**config.mk**
```make
export PLATFORM = ihp-sg13g2
export DESIGN_NAME = min_queue_drain
export DESIGN_NICKNAME = d
export VERILOG_FILES = /design/src/rtl/min_queue_drain.sv
export SDC_FILE = /design/constraint.sdc
export NUM_CORES = 1
export LEC_CHECK = 0
export ABC_CLOCK_PERIOD_IN_PS = 4100
export BUFFER_PORTS_ARGS = -buffer_cell sg13g2_buf_2
export CAP_MARGIN = 10
export CORE_AREA = 35 35 181 112
export DETAILED_ROUTE_END_ITERATION = 16
export DIE_AREA = 0 0 216 147
export GPL_TIMING_DRIVEN = 0
export PLACE_DENSITY = 0.84
export SYNTH_ARGS = -nofsm -noshare
export SYNTH_HDL_FRONTEND = slang
export SYNTH_SLANG_ARGS = --single-unit
```
**constraint.sdc**
```tcl
create_clock -name clk -period 4.1 [get_ports clk]
set_input_delay 0.82 -clock clk [delete_from_list [all_inputs] [get_ports clk]]
set_output_delay 0.82 -clock clk [all_outputs]
set_load 0.01 [all_outputs]
```
**src/rtl/min_queue_drain.sv**
```systemverilog
// ---------------------------------------------------------------------------
// min_queue_drain
//
// Drains records from a min-priority queue and serialises each record onto a
// byte stream. The FSM waits in IDLE until the queue presents a valid minimum.
// It then pops that record into a shift register in the same cycle. In SEND it
// emits the record MSB byte first over a valid/ready byte interface, then
// returns to IDLE.
//
// Handshake: a byte transfers on a rising clk edge where byte_valid and
// byte_ready are both high. While byte_valid is high and byte_ready is low,
// byte_data and byte_last stay constant. pop is a single-cycle command toward
// the queue; the queue drops the record on the edge where pop is high.
//
// Optional feature (compile-time macro MIN_QUEUE_DRAIN_ORDER_CHECK_EN):
//   When defined, the key of each popped record is compared with the key of
//   the previously popped record. order_err becomes sticky when a key
//   decreases. The first record after reset is never flagged. Equal keys are
//   legal. When undefined, order_err is tied low and no key storage exists.
//
// Parameters
//   REC_W  record width in bits (multiple of 8)
//   KEY_W  sort key width; key = record[REC_W-1 -: KEY_W]
//
// Ports
//   clk         rising-edge clock
//   rst_b       asynchronous reset, active HIGH despite the name
//   enable      drain permission, only looked at in IDLE
//   min_valid   queue output holds the current minimum
//   empty       queue holds no records
//   pop_record  minimum record from the queue
//   pop         pop command to the queue (combinational, IDLE only)
//   byte_data   serialised record byte
//   byte_valid  byte_data valid
//   byte_ready  downstream accepts the byte
//   byte_last   final byte of the current record
//   busy        high exactly while a record is in flight (SEND)
//   rec_count   records completely sent since reset (wraps at 2^16)
//   order_err   sticky key-ordering violation flag
// ---------------------------------------------------------------------------
module min_queue_drain #(
    parameter int REC_W = 48,
    parameter int KEY_W = 16
) (
    input  logic             clk,
    input  logic             rst_b,
    input  logic             enable,
    input  logic             min_valid,
    input  logic             empty,
    input  logic [REC_W-1:0] pop_record,
    output logic             pop,
    output logic [7:0]       byte_data,
    output logic             byte_valid,
    input  logic             byte_ready,
    output logic             byte_last,
    output logic             busy,
    output logic [15:0]      rec_count,
    output logic             order_err
);

    localparam int NBYTES = REC_W / 8;
    localparam int IDX_W  = (NBYTES > 1) ? $clog2(NBYTES) : 1;
    localparam logic [IDX_W-1:0] LAST_IDX = IDX_W'(NBYTES - 1);

    // Catch unusable parameter combinations at elaboration time.
    if ((REC_W % 8) != 0 || REC_W < 8 || KEY_W < 1 || KEY_W > REC_W) begin : g_param_check
        $error("min_queue_drain: REC_W must be a non-zero multiple of 8 and 1 <= KEY_W <= REC_W");
    end

    typedef enum logic {
        ST_IDLE = 1'b0,
        ST_SEND = 1'b1
    } state_e;

    state_e           state_q, state_d;
    logic [IDX_W-1:0] idx_q, idx_d;
    logic [IDX_W-1:0] idx_inc;
    logic [REC_W-1:0] shift_q, shift_d;
    logic             valid_q, valid_d;
    logic             last_q, last_d;
    logic [15:0]      count_q, count_d;
    logic             pop_go;
    logic             xfer;

    // Pop is gated by reset as well: the queue must never lose a record while
    // the drain is held in reset. Once reset falls, the first edge after that
    // is the earliest edge at which a pop can take effect.
    assign pop_go = !rst_b && (state_q == ST_IDLE) && enable && min_valid && !empty;
    assign xfer   = valid_q && byte_ready;
    assign idx_inc = idx_q + 1'b1;

    always_comb begin
        state_d = state_q;
        idx_d   = idx_q;
        shift_d = shift_q;
        valid_d = valid_q;
        last_d  = last_q;
        count_d = count_q;
        case (state_q)
            ST_IDLE: begin
                if (pop_go) begin
                    state_d = ST_SEND;
                    idx_d   = '0;
                    shift_d = pop_record;
                    valid_d = 1'b1;
                    last_d  = (LAST_IDX == '0);
                end
            end
            ST_SEND: begin
                if (xfer) begin
                    if (idx_q == LAST_IDX) begin
                        state_d = ST_IDLE;
                        idx_d   = '0;
                        shift_d = '0;
                        valid_d = 1'b0;
                        last_d  = 1'b0;
                        count_d = count_q + 16'd1;
                    end else begin
                        // The next byte always sits in the top byte lane, so
                        // byte_data is a fixed slice and needs no index mux.
                        idx_d   = idx_inc;
                        shift_d = shift_q << 8;
                        last_d  = (idx_inc == LAST_IDX);
                    end
                end
            end
            default: begin
                state_d = ST_IDLE;
                idx_d   = '0;
                shift_d = '0;
                valid_d = 1'b0;
                last_d  = 1'b0;
            end
        endcase
    end

    always_ff @(posedge clk or posedge rst_b) begin
        if (rst_b) begin
            state_q <= ST_IDLE;
            idx_q   <= '0;
            shift_q <= '0;
            valid_q <= 1'b0;
            last_q  <= 1'b0;
            count_q <= '0;
        end else begin
            state_q <= state_d;
            idx_q   <= idx_d;
            shift_q <= shift_d;
            valid_q <= valid_d;
            last_q  <= last_d;
            count_q <= count_d;
        end
    end

    assign pop        = pop_go;
    assign byte_data  = shift_q[REC_W-1 -: 8];
    assign byte_valid = valid_q;
    assign byte_last  = last_q;
    assign busy       = (state_q == ST_SEND);
    assign rec_count  = count_q;

`ifdef MIN_QUEUE_DRAIN_ORDER_CHECK_EN
    logic [KEY_W-1:0] prev_key_q;
    logic             have_prev_q;
    logic             order_err_q;
    logic [KEY_W-1:0] pop_key;

    assign pop_key = pop_record[REC_W-1 -: KEY_W];

    // The key is checked on the pop edge itself. The previous key is then
    // replaced, so every record is compared only with its direct predecessor.
    always_ff @(posedge clk or posedge rst_b) begin
        if (rst_b) begin
            prev_key_q  <= '0;
            have_prev_q <= 1'b0;
            order_err_q <= 1'b0;
        end else if (pop_go) begin
            prev_key_q  <= pop_key;
            have_prev_q <= 1'b1;
            if (have_prev_q && (pop_key < prev_key_q)) begin
                order_err_q <= 1'b1;
            end
        end
    end

    assign order_err = order_err_q;
`else
    assign order_err = 1'b0;
`endif

endmodule

```
**ihp-sg13g2_excerpts/config.mk**
```make
# From ihp-sg13g2/config.mk (excerpt)
# The design's config.mk overrides what is set with ?=.
export DONT_USE_CELLS += \
sg13g2_lgcp_1 \
sg13g2_sighold \
sg13g2_slgcp_1 \
sg13g2_dfrbp_2
export IO_PLACER_V ?= Metal2
export IO_PLACER_H ?= Metal3
export CORE_MARGIN ?= 17.5
export PLACE_DENSITY ?= 0.65
export MIN_ROUTING_LAYER    ?= Metal2
export MAX_ROUTING_LAYER    ?= Metal5
```
**ihp-sg13g2_excerpts/tech.lef**
```lef
# From ihp-sg13g2/lef/sg13g2_tech.lef (excerpt)
LAYER Metal1
  TYPE ROUTING ;
  DIRECTION HORIZONTAL ;
  PITCH 0.42 ;
  WIDTH 0.16 ;
END Metal1
LAYER Metal2
  TYPE ROUTING ;
  DIRECTION VERTICAL ;
  PITCH 0.48 ;
  WIDTH 0.20 ;
END Metal2
LAYER Metal3
  TYPE ROUTING ;
  DIRECTION HORIZONTAL ;
  PITCH 0.42 ;
  WIDTH 0.20 ;
END Metal3
LAYER Metal4
  TYPE ROUTING ;
  DIRECTION VERTICAL ;
  PITCH 0.48 ;
  WIDTH 0.20 ;
END Metal4
LAYER Metal5
  TYPE ROUTING ;
  DIRECTION HORIZONTAL ;
  PITCH 0.42 ;
  WIDTH 0.20 ;
END Metal5
# From ihp-sg13g2/lef/sg13g2_stdcell.lef (excerpt)
SITE CoreSite
  CLASS CORE ;
  SIZE 0.48 BY 3.78 ;
END CoreSite
```
**ihp-sg13g2_excerpts/setRC.tcl**
```tcl
# From ihp-sg13g2/setRC.tcl (excerpt)
# Resistance in kohm and capacitance in pF, per um of wire. Final timing uses extracted values instead.
set_layer_rc -layer Metal2 -resistance 2.53519E-03 -capacitance 1.69121E-04
set_layer_rc -layer Metal3 -resistance 1.54329E-03 -capacitance 1.82832E-04
set_layer_rc -layer Metal4 -resistance 6.31424E-04 -capacitance 1.66454E-04
set_layer_rc -layer Metal5 -resistance 6.84051E-04 -capacitance 8.57431E-05
set_wire_rc -signal -resistance 2.07259E-03 -capacitance 1.73072E-04
set_wire_rc -clock -resistance 2.48603E-03 -capacitance 1.44812E-04
```
**ihp-sg13g2_excerpts/cells.lib**
```liberty
/* An excerpt, not the whole library; the values are those that the flow read. It holds, for a
   selection of cell families, the type with the most instances after synthesis of the first run. It
   also covers part of the worst setup path after layout of the first run. Some of that path's arcs
   have their delay table, with only the index points near the path's slews and loads. Further
   tables are examples, with their first few index points only. Everything else is left out. */
/* ihp-sg13g2/lib/sg13g2_stdcell_typ_1p20V_25C.lib */
library (sg13g2_stdcell_typ_1p20V_25C) {
  delay_model : table_lookup;
  capacitive_load_unit (1,pf);
  leakage_power_unit : "1pW";
  time_unit : "1ns";
  voltage_unit : "1V";
  nom_temperature : 25;
  nom_voltage : 1.2;
  operating_conditions (sg13g2_stdcell_typ_1p20V_25C) {
    process : 1;
    temperature : 25;
    voltage : 1.2;
  }
  lu_table_template (TIMING_DELAY_7x7ds1) {
    variable_1 : input_net_transition;
    variable_2 : total_output_net_capacitance;
  }
  power_lut_template (passive_POWER_7x1ds1) {
    variable_1 : input_transition_time;
  }
  cell (sg13g2_buf_1) {
    area : 7.2576;
    pin (X) {
      direction : "output";
      function : "A";
      max_capacitance : 0.3;
      timing () {
        related_pin : "A";
        timing_sense : positive_unate;
        timing_type : combinational;
        cell_fall (TIMING_DELAY_7x7ds1) {
          index_1 ("0.0186, 0.0966, 0.174");
          index_2 ("0.001, 0.0234, 0.039, 0.0648");
          values ( \
            "0.0526983, 0.107891, 0.142774, 0.200168", \
            "0.0854813, 0.142136, 0.177085, 0.234525", \
            "0.105421, 0.163464, 0.198522, 0.256115" \
          );
        }
      }
    }
    pin (A) {
      direction : "input";
      capacitance : 0.00226339;
    }
  }
  cell (sg13g2_buf_2) {
    area : 9.072;
    pin (X) {
      direction : "output";
      function : "A";
      max_capacitance : 0.6;
      timing () {
        related_pin : "A";
        timing_sense : positive_unate;
        timing_type : combinational;
        cell_rise (TIMING_DELAY_7x7ds1) {
          index_1 ("0.0186, 0.0966");
          index_2 ("0.001, 0.0468");
          values ( \
            "0.0560683, 0.126202", \
            "0.0935084, 0.164723" \
          );
        }
      }
    }
    pin (A) {
      direction : "input";
      capacitance : 0.00261926;
    }
  }
  cell (sg13g2_dfrbpq_1) {
    area : 48.9888;
    cell_leakage_power : 510.516;
    pin (Q) {
      direction : "output";
      function : "IQ";
      max_capacitance : 0.3;
    }
    pin (CLK) {
      direction : "input";
      capacitance : 0.00276968;
      internal_power () {
        rise_power (passive_POWER_7x1ds1) {
          index_1 ("0.0186, 0.0966");
          values ( \
            "0.0110468, 0.0106605" \
          );
        }
      }
    }
    pin (D) {
      direction : "input";
      capacitance : 0.00141962;
    }
    pin (RESET_B) {
      direction : "input";
      capacitance : 0.00508666;
    }
    ff (IQ,IQN) {
      clear : "RESET_B'";
      clocked_on : "CLK";
      next_state : "D";
    }
  }
  cell (sg13g2_inv_1) {
    area : 5.4432;
    pin (Y) {
      direction : "output";
      function : "!(A)";
      max_capacitance : 0.3;
      timing () {
        related_pin : "A";
        timing_sense : negative_unate;
        timing_type : combinational;
        cell_rise (TIMING_DELAY_7x7ds1) {
          index_1 ("0.0966, 0.174, 0.3294");
          index_2 ("0.001, 0.0234, 0.039");
          values ( \
            "0.0398334, 0.127379, 0.172342", \
            "0.0494593, 0.16103, 0.211237", \
            "0.06145, 0.213087, 0.276414" \
          );
        }
      }
    }
    pin (A) {
      direction : "input";
      capacitance : 0.00286745;
    }
  }
  cell (sg13g2_nand3_1) {
    area : 9.072;
    cell_leakage_power : 87.1848;
    pin (Y) {
      direction : "output";
      function : "!(A*B*C)";
      max_capacitance : 0.3;
    }
    pin (A) {
      direction : "input";
      capacitance : 0.00287977;
    }
    pin (B) {
      direction : "input";
      capacitance : 0.00300949;
    }
    pin (C) {
      direction : "input";
      capacitance : 0.00297917;
    }
  }
  cell (sg13g2_nand4_1) {
    area : 10.8864;
    pin (Y) {
      direction : "output";
      function : "!(A*B*C*D)";
      max_capacitance : 0.3;
      timing () {
        related_pin : "D";
        timing_sense : negative_unate;
        timing_type : combinational;
        cell_fall (TIMING_DELAY_7x7ds1) {
          index_1 ("0.0186, 0.0966, 0.174");
          index_2 ("0.001, 0.0234");
          values ( \
            "0.0829563, 0.26089", \
            "0.108794, 0.289985", \
            "0.1265, 0.313436" \
          );
        }
      }
    }
    pin (A) {
      direction : "input";
      capacitance : 0.00287103;
    }
    pin (B) {
      direction : "input";
      capacitance : 0.00301034;
    }
    pin (C) {
      direction : "input";
      capacitance : 0.00302907;
    }
    pin (D) {
      direction : "input";
      capacitance : 0.00299934;
    }
  }
  cell (sg13g2_nor2_1) {
    area : 7.2576;
    pin (Y) {
      direction : "output";
      function : "!(A+B)";
      max_capacitance : 0.3;
      timing () {
        related_pin : "A";
        timing_sense : negative_unate;
        timing_type : combinational;
        cell_rise (TIMING_DELAY_7x7ds1) {
          index_1 ("0.0186, 0.0966, 0.174");
          index_2 ("0.001, 0.0234");
          values ( \
            "0.0419479, 0.172917", \
            "0.0656106, 0.20404", \
            "0.078468, 0.231196" \
          );
        }
      }
    }
    pin (A) {
      direction : "input";
      capacitance : 0.00304068;
    }
    pin (B) {
      direction : "input";
      capacitance : 0.00291906;
    }
  }
  cell (sg13g2_o21ai_1) {
    area : 9.072;
    cell_leakage_power : 126.64;
    pin (Y) {
      direction : "output";
      function : "!((A1+A2)*B1)";
      max_capacitance : 0.3;
    }
    pin (A1) {
      direction : "input";
      capacitance : 0.00337155;
    }
    pin (A2) {
      direction : "input";
      capacitance : 0.0033406;
    }
    pin (B1) {
      direction : "input";
      capacitance : 0.00320963;
    }
  }
}
```
# == After elaboration in Yosys (flattened, before gate mapping) ==
# Cells that the tools add are included.
# op_classes
add_sub_neg,2
eq_ne,5
muxes,20
n_bitwise,1
n_reduce_logical,10
# ops
op,count
two-way mux 48 bit,3
case mux 48 bit (2 select lines),1
adder 16 x 1 -> 16 bit (second input constant),1
two-way mux 1 bit,9
two-way mux 3 bit,3
== test 3 bit (second input constant),2
case mux 1 bit (2 select lines),3
case mux 3 bit (2 select lines),1
AND reduction 3 bit,2
logical AND 1 bit,5
inequality test 2 x 1 -> 1 bit (second input constant),2
adder 3 x 1 -> 3 bit (second input constant),1
zero test 1 bit,2
inequality test 2 bit (second input constant),1
AND reduction 2 bit,1
inverter 1 bit,1
# word_totals
regBits,70
inputBits,54
out_inout_bits,29
word_cells,44

# == Depth between registers and ports, before layout ==
# Gate-level depths: netlist of the first run.
# logic_depth
ltp_word,7
depth_mapped,7

# == Worst setup path after synthesis of the first run ==
# Ideal clock, no wire load.
# synth_timing
kind,input to output
start,input empty
end,output pop
t_arrival_ns,1.332
required_ns,3.280
path_slack_ns,1.948
path_stages,5
path_buffers,2
cell_sequence,nor2_1 -> nand4_1 -> buf_1 -> buf_1 -> inv_1
# synth_between
elab_chain_cells,2
# synth_lines
item,line_no,rtl
start: declaration,49,"input logic empty,"
zero test 1 bit,88,assign pop_go = !rst_b && (state_q == ST_IDLE) && enable && min_valid && !empty;
logical AND 1 bit,88,
end: declaration,51,"output logic pop,"
# Every way passes these cells.

# == Final worst setup path of the first run ==
# Same ends and word-level chain as after synthesis.

# == The excerpt's cells in the synthesized netlist of the first run ==
# synth_cell_usage
cell,count,area_um2
dfrbpq_1,70,3429.2
nand3_1,58,526.2
o21ai_1,52,471.7
buf_1,35,254.0
inv_1,14,76.2
nand4_1,9,98.0
nor2_1,2,14.5
buf_2,1,9.1
other types (11),74,833.1
all cells,315,5712.0

# == Slew, load and delay along the final worst setup path of the first run ==
# Loads are pin plus wire capacitance. Wire resistance can move a delay away from a plain table lookup.
# layout_path_start
kind,input to output
port_arrival_ns,0.8200
# layout_path_arcs
cell,pins,edge_in_out,input_wire_delay_ns,input_transition_ns,load_pF,arc_delay_ns,t_out_ns
buf_2,A->X,fall->fall,0.0001,0.0002,0.0097,0.0641,0.8842
nor2_1,A->Y,fall->rise,0.0002,0.0269,0.0065,0.0766,0.9610
nand4_1,D->Y,rise->fall,0.0001,0.0709,0.0073,0.1510,1.1120
buf_1,A->X,fall->fall,0.0001,0.1232,0.0130,0.1230,1.2351
buf_1,A->X,fall->fall,0.0001,0.0510,0.0365,0.1510,1.3862
buf_1,A->X,fall->fall,0.0007,0.1184,0.0181,0.1344,1.5214
buf_1,A->X,fall->fall,0.0002,0.0656,0.0370,0.1586,1.6802
inv_1,A->Y,fall->rise,0.0003,0.1199,0.0034,0.0527,1.7332
buf_2,A->X,rise->rise,0.0000,0.0406,0.0150,0.0880,1.8213
# layout_capture
t_arrival_ns,1.8216
required_ns,3.2800
path_slack_ns,1.4584

==> results of run 1 <==
-- registers in the layout, summed over array words and instances (netlist names) --
name	flops
idx_q	3
shift_q	48
rec_count	16
byte_last	1
byte_valid	1
busy	1
-- layer usage --
metal,track usage,part of all wire,vias to the layer above
Metal5,0,0.0019,-
Metal4,0.00299,0.063,5
Metal3,0.0969,0.41,147
Metal2,0.166,0.52,1416
Metal1,-,-,1479
-- per-stage QoR --
stage / total power, mW / hold slack, ns / area, sq um / setup slack [ns]
finish: 2.68 / 0.278 / 7520 / 1.46
global route: 2.77 / 0.302 / 7520 / 1.43
CTS: 2.67 / 0.285 / 7520 / 1.50
detailed placement: 1.82 / 0.274 / 6720 / 1.51
global placement: 1.74 / 0.268 / 6450 / 1.47
floorplan: 1.59 / 0.265 / 5710 / 1.85
-- synthesized netlist by cell type (all sizes together) --
library cell | instances | area share
dfrbpq | 70 | 0.60
nand3 | 58 | 0.092
o21ai | 52 | 0.083
a22oi | 40 | 0.076
buf | 36 | 0.046
inv | 14 | 0.013
xnor2 | 13 | 0.033
nand4 | 9 | 0.017
nand2 | 7 | 0.0089
and2 | 3 | 0.0048
xor2 | 3 | 0.0076
nand2b | 2 | 0.0032
nor2 | 2 | 0.0025
nor3 | 2 | 0.0032
nor4 | 2 | 0.0057
nand3b | 1 | 0.0022
tielo | 1 | 0.0013
-- path summary, 6_finish.rpt --
check	from	endpoint	cells past startpoint	slack, ns
setup / recovery	empty	pop	9	1.46
hold / removal	rec_count[15]	rec_count[15]	1	0.28
setup reg to reg	busy	shift_q[44]	9	2.45
hold reg to reg	rec_count[15]	rec_count[15]	1	0.28
max in group asynchronous	rst_b	shift_q[13]	5	2.60
min in group asynchronous	rst_b	shift_q[21]	3	0.92
-- worst register-to-register path: stages, from the launching register on --
cell,delay [ns]
dfrbpq_1,0.24
inv_1,0.13
nand4_1,0.08
buf_1,0.10
buf_1,0.17
and2_1,0.12
buf_1,0.11
buf_1,0.18
buf_1,0.26
o21ai_1,0.12
-- power by group --
group | internal, mW | switching (mW)
Clock | 0.590 | 0.240
Sequential | 1.21 | 0.0859
Combinational | 0.205 | 0.354
Total | 2.00 | 0.680
-- final cells by class --
type                    instances  area share
inverters                      14      0.0101
tie cells                       1    0.000965
multi-input cells             194       0.258
plain buffers                  36      0.0350
clock inverters                10     0.00724
clock buffers                  17      0.0996
flip-flops and latches         70       0.456
repair buffers                118       0.133
-- cell families (layout without fill, tap and decap cells) --
group | count (synthesis) | count (layout) | share of synthesized area
compound gates | 92 | 92 | 0.159
flops | 70 | 70 | 0.600
buf+inv | 50 | 195 | 0.0594
simple gates | 86 | 86 | 0.140
xor+xnor | 16 | 16 | 0.0407
other cells | 1 | 1 | 0.00127
==> run metrics, run 1 <==
initial antenna violation count=0; Metal4 wire len=983 um; slowest cell on the critical path=buf_1; CP top delay family=buffers and inverters; vias in the first global route=roughly 3000; max-fanout violation count=1; Hold WC Path Type=flip-flop to flip-flop; Setup Skew=around 0.0090 ns; worst-margin pin slew=0.435 ns; fin util=0.718; fmax=between 300 and 400 MHz; Post-CTS Setup Repair Bufs=0; CORE AREA=10500 sq um; Worst EP required=3.28 ns; sequential-to-total area share from yosys stat=0.600; PD cells=357 nW/um^2; critical path type=input pin to primary output; Clock H-tree levels=4; hpwl dp=around 12000 um; CP dominant cell by count=buf_1; Startpoint Class=input pin; register bit total from synthesis=70; CTS Root Cell=buf_8; later-pin clock latency in the skew report=0.29 ns; Slew HR=0.827; antenna violation net count after detailed routing=0; DIE HEIGHT=147 um; I/O Pins=83; failing checks=fanout limit; Critical Path AT=1.82 ns; routed wl Metal3=6490 um; unrepaired setup endpoints after global routing=no; run status=complete, but fails checks; ANT cells=0; fillers=432; CTS Hold Bufs=0; vias=3047; global route total overflow=0; Die ar.=31800 sq um; die width=216 um; Wirelength per Cell=between 30 and 40 um; Inst Count DP=around 430; Synth Instances=315; total track usage=0.0645; clock tree buffer depth=2; MaxCap Viol Count=0; share of layout cells above drive strength 1=0.217; Tmin final=around 2.6 ns; leakage power=~250 nW; CTS clk-pin slew, worst paths=0.03 ns; # Taps=0; total wire length=15700 um; global-route wire length before repair=approximately 23000 um; via density per instance=roughly 6.6; Final Setup Violations=0; Hold Fails Final Rpt=0; max-slew violations=0; period utilisation layout=0.644; Multi-input gate area=1940 sq um; Netlist cell types=19; setup_tns=0 ns; Bufs and invs on worst path=7; Syn-to-layout area delta=31.6%; Row Count=19; wire length on Metal2=a little over 8000 um; Yosys warnings=1; CTS tree=done; synthesized area=between 5000 and 6000 sq um; crit-path max cell delay=0.16 ns; post-CTS resize count=0; CTS sink cnt=70; drt first pass iters=4; largest net degree at the start of global routing=17; fin cells=460; Iteration-0 DRC Markers=225; I/O Buffers=between 80 and 90; crit path cell chain=buf_2, nor2_1, nand4_1, buf_1, buf_1, buf_1, buf_1, inv_1, buf_2; nets@finish=506; nets in the synthesized netlist=~370; CP max FO=8; TritonCTS Buffers=17; Reg area=3430 sq um; Final Wtd Congestion=0.547; most frequent cells in the layout=82 x buf_2, 72 x buf_1, 70 x dfrbpq_1; DRC viols=0; IR drop worst, VDD=~0.0027 V; Starting Density=0.545; most common cell after layout, fill and taps aside=buf_2; synthesized area per cell=18.1 sq um; CP endpoint kind=primary output
(Power assumes the default switching activity.)
==> run 2: changes to the inputs <==
==> config.mk (replaced) <==
export PLATFORM = ihp-sg13g2
export DESIGN_NAME = min_queue_drain
export DESIGN_NICKNAME = d
export VERILOG_FILES = /design/src/rtl/min_queue_drain.sv
export SDC_FILE = /design/constraint.sdc
export NUM_CORES = 1
export LEC_CHECK = 0
export ABC_AREA = 1
export ABC_CLOCK_PERIOD_IN_PS = 2130
export BUFFER_PORTS_ARGS = -buffer_cell sg13g2_buf_2
export CAP_MARGIN = 10
export CORE_AREA = 35 35 190 116
export DETAILED_ROUTE_END_ITERATION = 16
export DIE_AREA = 0 0 225 151
export GPL_TIMING_DRIVEN = 0
export PLACE_DENSITY = 0.78
export SYNTH_ARGS = -nofsm -noshare
export SYNTH_HDL_FRONTEND = slang
export SYNTH_SLANG_ARGS = --single-unit
==> constraint.sdc (replaced) <==
create_clock -name clk -period 2.13 [get_ports clk]
set_input_delay 0.426 -clock clk [delete_from_list [all_inputs] [get_ports clk]]
set_output_delay 0.426 -clock clk [all_outputs]
set_load 0.01 [all_outputs]
==> run metrics, run 2 <==
I/O Pins=83 (unchanged); MaxCap Viol Count=0 (unchanged); critical path type=flip-flop to flip-flop; Comb pwr share=0.187 (-0.021); setup_tns=0 ns (unchanged); Largest Register=shift_q; Pwr Total=5.08 mW (+89%); fin cells=463 (+0.65%); period utilisation layout=0.746; max-fanout violation count=1 (unchanged); hpwl dp=10900 um (-9.1%); initial antenna violation count=0 (unchanged); Netlist cell types=22 (+3); DRC viols=0 (unchanged); Worst EP required=2.29 ns (-0.99 ns); CP endpoint=shift_q[39]; CTS tree=done; largest family of logic cells by synthesized area=compound AO/OA/AOI/OAI gates; Inst Count DP=436 (+0.69%); Int Power=3.92 mW (+96%); global route total overflow=0 (unchanged); largest net degree at the start of global routing=17 (unchanged); Hold WC Path Type=flip-flop to flip-flop; worst-margin pin slew=0.228 ns (-0.207 ns); Final Wtd Congestion=0.518 (-5.3%); mux cell area share after synthesis=0 (unchanged); leakage power=320 nW (+28%); Startpoint Class=flip-flop; most common cell after layout, fill and taps aside=buf_2; top cells by count, synth=70 x dfrbpq_1, 47 x nor2_1, 42 x a22oi_1; reg-to-reg setup timing slack=0.54 ns (-1.91 ns); Setup WS post-layout=0.542 ns (-0.917 ns); DIE HEIGHT=151 um (+2.7%); Metal4 wire len=465 um (-53%); fmax=between 600 and 700 MHz; Syn-to-layout area delta=31.2%; later-pin clock latency in the skew report=0.29 ns (about the same); ANT cells=0 (unchanged); Final Cell Area=7420 sq um (-1.3%); Slew HR=0.909 (+0.0824); global-route wire length before repair=20100 um (-13%); Synth Instances=324 (+2.9%); largest area contributor in the netlist=dfrbpq_1; CTS sink cnt=70 (unchanged); vias in the first global route=2828 (-7.0%); Die ar.=34000 sq um (+7.0%); CP max FO=8 (unchanged); sw frac=0.229 (-0.0250); Starting Density=0.484 (-0.0610); CTS Root Cell=buf_8; Post-CTS Setup Repair Bufs=0 (unchanged); max-slew violations=0 (unchanged); post-synthesis compound-gate area fraction=0.168 (+0.00927); failing checks=fanout limit; TritonCTS Buffers=17 (unchanged); via density per instance=5.83 (-12%); vias=2699 (-11%); # Taps=0 (unchanged); drt first pass iters=4 (unchanged); IR drop worst, VDD=0.00901 V (+240%); most common cell in the netlist=dfrbpq_1; Hold Fails Final Rpt=0 (unchanged); nets in the synthesized netlist=378 (+2.4%); CP startpoint=busy; wire length on Metal2=7610 um (-7.5%); xor/xnor cell area share of the yosys netlist=0.0359 (-0.00473); reg2reg start=busy; Tmin final=1.59 ns; run status=complete, but fails checks; nets@finish=509 (+0.59%); register bit total from synthesis=70 (unchanged); Row Count=20 (+1); Clock H-tree levels=4 (unchanged); Critical Path AT=1.75 ns (-0.07 ns); largest cells by area after synthesis=dfrbpq_1 61%, a22oi_1 8.1%, a21oi_1 6.6%; FF-to-FF End=shift_q[39]; post-CTS resize count=0 (unchanged); synthesized area per cell=17.5 sq um (-3.7%); CP endpoint kind=flip-flop; Setup Skew=0.00852 ns (-0.000433 ns); sequential-to-total area share from yosys stat=0.606 (+0.00598); Iteration-0 DRC Markers=164 (-27%); total wire length=13500 um (-14%); I/O Buffers=81 (unchanged); post-synthesis simple-gate area fraction=0.126 (-0.0134); CORE AREA=11700 sq um (+11%); fin util=0.635 (-0.0825); synthesized area=5660 sq um (-0.98%); PD cells=684 nW/um^2 (+92%); share of layout cells above drive strength 1=0.229 (+0.0116); Clock power frac=0.312 (+0.002); die width=225 um (+4.2%); Sw Pwr=1.16 mW (+71%); Primary FF master, synth=dfrbpq_1; antenna violation net count after detailed routing=0 (unchanged); Reg power frac=0.500 (+0.018); unrepaired setup endpoints after global routing=no; total track usage=0.0534 (-0.0111); Yosys warnings=1 (unchanged); area share of the largest cell type after synthesis=0.606 (+0.00598); clock tree buffer depth=2 (unchanged); CTS Hold Bufs=0 (unchanged); dpl ws=0.359 ns (-1.15 ns); routed wl Metal3=5400 um (-17%); Wirelength per Cell=29.1 um (-15%); Final Setup Violations=0 (unchanged); placed cell area=6620 sq um (-1.5%); WHS=0.286 ns (+0.00706 ns); max reg flops=48 (unchanged); r2r worst-path depth=10 (+1); CTS clk-pin slew, worst paths=0.03 ns (about the same); most frequent cells in the layout=81 x buf_2, 70 x dfrbpq_1, 59 x buf_1
run 2: cell types whose count changed after synthesis, moves of 12 or more:
cell,change
inv_1,+12
o21ai_1,-40
nand3_1,-52
nor2_1,+45
nand2_1,+12
a21oi_1,+41
run 2: logic make-up (layout without fill, tap and decap cells):
logic type / count (synthesis) / count (layout)
AO/OA/AOI/OAI: 96 / 96
AND/OR/NAND/NOR: 88 / 88
flip-flops: 70 / 70
buffers and inverters: 55 / 194
XOR/XNOR: 14 / 14
other: 1 / 1
run 2: worst min path at each step:
| stage | end | cells past startpoint | start | slack (ns) |
|---|---|---|---|---|
| after detailed placement | shift_q[7] | 2 | shift_q[7] | 0.28 |
| final | rec_count[12] | 1 | rec_count[12] | 0.29 |
| after CTS | rec_count[6] | 1 | rec_count[6] | 0.29 |
| after floorplan | shift_q[0] | 2 | shift_q[0] | 0.27 |
| after global routing | rec_count[6] | 1 | rec_count[6] | 0.30 |
| after global placement | shift_q[7] | 2 | shift_q[7] | 0.28 |
run 2: final cells by class:
cell class / count / area (sq um)
fill: 588 / 4260
inverter: 27 / 149
sequential: 70 / 3430
multi-input combinational: 198 / 1870
buffer: 28 / 203
tie: 1 / 7.26
timing repair buffer: 112 / 960
clock buffer: 17 / 749
clock inverter: 10 / 54.4
run 2: per-layer routing:
metal / vias to the layer above / track usage / share of wire
Metal5: - / 0 / 0
Metal2: 1199 / 0.144 / 0.56
Metal1: 1431 / - / -
Metal4: 0 / 0.000521 / 0.034
Metal3: 69 / 0.0772 / 0.40
run 2: worst max-delay path, cell delays in order, from the launching register on:
cell and delay, ns:
dfrbpq_1 0.25, inv_2 0.09, nor3_2 0.16, nor2_1 0.08, inv_1 0.05, buf_1 0.11, buf_1 0.18, buf_1 0.16
buf_1 0.23, nor2_1 0.07, a21oi_1 0.07
run 2: power by group through the flow:
| stage | Sequential [mW] | Clock [mW] | Combinational, mW |
|---|---|---|---|
| after floorplan | 2.52 | 0 | 0.586 |
| after detailed placement | 2.55 | 0 | 0.937 |
| after CTS | 2.54 | 1.60 | 0.955 |
| final | 2.54 | 1.59 | 0.952 |
| after global routing | 2.57 | 1.65 | 1.07 |
| after global placement | 2.55 | 0 | 0.854 |
==> run 3: changes to the inputs <==
--- a/config.mk
+++ b/config.mk
@@ -6,7 +6,7 @@
 export NUM_CORES = 1
 export LEC_CHECK = 0
 export ABC_AREA = 1
-export ABC_CLOCK_PERIOD_IN_PS = 2130
+export ABC_CLOCK_PERIOD_IN_PS = 1300
 export BUFFER_PORTS_ARGS = -buffer_cell sg13g2_buf_2
 export CAP_MARGIN = 10
 export CORE_AREA = 35 35 190 116
==> constraint.sdc (replaced) <==
create_clock -name clk -period 1.3 [get_ports clk]
set_input_delay 0.26 -clock clk [delete_from_list [all_inputs] [get_ports clk]]
set_output_delay 0.26 -clock clk [all_outputs]
set_load 0.01 [all_outputs]
==> run metrics, run 3 (synthesized netlist as in run 2, its figures left out) <==
run status=complete, but fails checks; failing checks=fanout limit; leakage power=313 nW (-2.1%); nets@finish=519 (+2.0%); Metal4 wire len=436 um (-6.2%); crit path cell chain=nand2_2, nor2_2, nand4_1, nor3_2, nand3_1, buf_2, nor2b_1, xor2_1; setup_tns=0 ns (unchanged); IR drop worst, VDD=0.0399 V (+340%); max reg flops=48 (unchanged); worst-margin pin slew=0.241 ns (+0.0129 ns); most frequent cells in the layout=85 x buf_2, 65 x dfrbpq_1, 57 x buf_1; CP max FO=4 (-4); Wirelength per Cell=29.8 um (+2.5%); Iteration-0 DRC Markers=148 (-9.8%); DRC viols=0 (unchanged); PD cells=1110 nW/um^2 (+63%); initial antenna violation count=0 (unchanged); drt first pass iters=4 (unchanged); Critical Path AT=1.44 ns (-0.31 ns); critical path type=flip-flop to flip-flop; CTS Hold Bufs=0 (unchanged); Die ar.=34000 sq um (unchanged); period utilisation layout=0.982 (+0.237); later-pin clock latency in the skew report=0.29 ns (about the same); # Taps=0 (unchanged); largest net degree at the start of global routing=17 (unchanged); antenna violation net count after detailed routing=0 (unchanged); CTS clk-pin slew, worst paths=0.03 ns (about the same); CP top delay family=simple AND/OR/NAND/NOR gates; CTS tree=done; total track usage=0.0544 (+0.00105); ANT cells=0 (unchanged); hpwl dp=11100 um (+2.4%); Hold EP=shift_q[6]; max-slew violations=0 (unchanged); Hold Path Cell Cnt=3 (+2); reg-to-reg setup timing slack=0.02 ns (-0.52 ns); Setup Skew=0.0103 ns (+0.00183 ns); r2r worst-path depth=8 (-2); Slew HR=0.904 (-0.00515); die width=225 um (unchanged); I/O Buffers=81 (unchanged); fmax=783 MHz (+24%); global route total overflow=0 (unchanged); global-route wire length before repair=20500 um (+2.2%); vias=2764 (+2.4%); CTS Root Cell=buf_8; most common cell after layout, fill and taps aside=buf_2; Row Count=20 (unchanged); reg2reg start=rec_count[2]; routed wl Metal3=5710 um (+5.8%); clock tree buffer depth=2 (unchanged); Hold Fails Final Rpt=0 (unchanged); placed cell area=6610 sq um (about the same); MaxCap Viol Count=0 (unchanged); Largest Register=shift_q; slowest cell on the critical path=dfrbpq_2; Bufs and invs on worst path=1 (-5); I/O Pins=83 (unchanged); Worst EP required=1.46 ns (-0.83 ns); max-fanout violation count=1 (unchanged); Syn-to-layout area delta=34.5%; dpl ws=-0.307 ns (-0.666 ns); wire length on Metal2=7970 um (+4.6%); unrepaired setup endpoints after global routing=yes; Tmin final=1.28 ns (-0.311 ns); share of layout cells above drive strength 1=0.264 (+0.0353); via density per instance=5.84 (+0.24%); Setup WS post-layout=0.0228 ns (-0.519 ns); CTS sink cnt=70 (unchanged); Startpoint Class=flip-flop; crit-path max cell delay=0.20 ns (-0.05 ns); Final Cell Area=7610 sq um (+2.5%); DIE HEIGHT=151 um (unchanged); CORE AREA=11700 sq um (unchanged); TritonCTS Buffers=17 (unchanged); Final Setup Violations=0 (unchanged); Starting Density=0.484 (unchanged); hold path startpoint=pop_record[6]; FF-to-FF End=rec_count[12]; CP endpoint kind=flip-flop; vias in the first global route=2903 (+2.7%); Final Wtd Congestion=0.516 (-0.23%); total wire length=14100 um (+4.7%); Clock H-tree levels=4 (unchanged); Hold WC Path Type=input pin to flip-flop
[run 3: cell count changes in the layout (fill, tap and decap cells not counted), sizes merged]
cell  delta
buf     +10
[run 3: worst max path at each step]
stage               cells after the start             to         start
detailed placement                     12    shift_q[39]         rst_b
global route                            8  rec_count[15]  rec_count[2]
global placement                        2    shift_q[15]         rst_b
finish                                  8  rec_count[12]  rec_count[2]
CTS                                    10    shift_q[39]          busy
floorplan                               8  rec_count[15]  rec_count[1]
[run 3: what timing repair did]
item	in CTS	in global routing
hold endpoints to repair	0	0
gates resized for setup	11	19
pin swaps	2	7
setup endpoints to repair	39	39
setup buffers	2	9
[run 3: per-layer routing]
metal / GRT usage / vias up / share of wire
Metal1: - / 1440 / -
Metal2: 0.142 / 1260 / 0.56
Metal3: 0.0822 / 64 / 0.40
Metal4: 0.000521 / 0 / 0.031
Metal5: 0 / - / 0
[run 3: report_power, final]
group	total [mW]	internal, mW	switching, mW
Combinational	1.68	0.738	0.940
Clock	2.61	1.86	0.748
Sequential	4.18	3.90	0.280
Total	8.47	6.50	1.97
[run 3: cell type report]
cell class	instances	area [sq um]
sequential	70	3440
fill	565	4080
timing repair buffer	122	1120
clock inverter	10	54.4
inverter	27	151
tie	1	7.26
buffer	28	214
multi-input combinational	198	1870
clock buffer	17	749
[run 3: through the flow]
stage	std cells	power, mW	hold WS, ns	util
6_report	473	8.47	0.146	0.651
5_1_grt	473	8.80	0.144	0.651
4_1_cts	464	8.40	0.133	0.638
3_5_place_dp	435	5.74	0.283	0.566
3_3_place_gp	405	5.57	0.280	0.547
2_1_floorplan	324	5.08	0.268	-
[run 3: worst reg2reg max path: stages (launching register included)]
cell	delay (ns)
dfrbpq_2	0.20
nand2_2	0.05
nor2_2	0.08
nand4_1	0.18
nor3_2	0.15
nand3_1	0.18
buf_2	0.13
nor2b_1	0.07
xor2_1	0.11
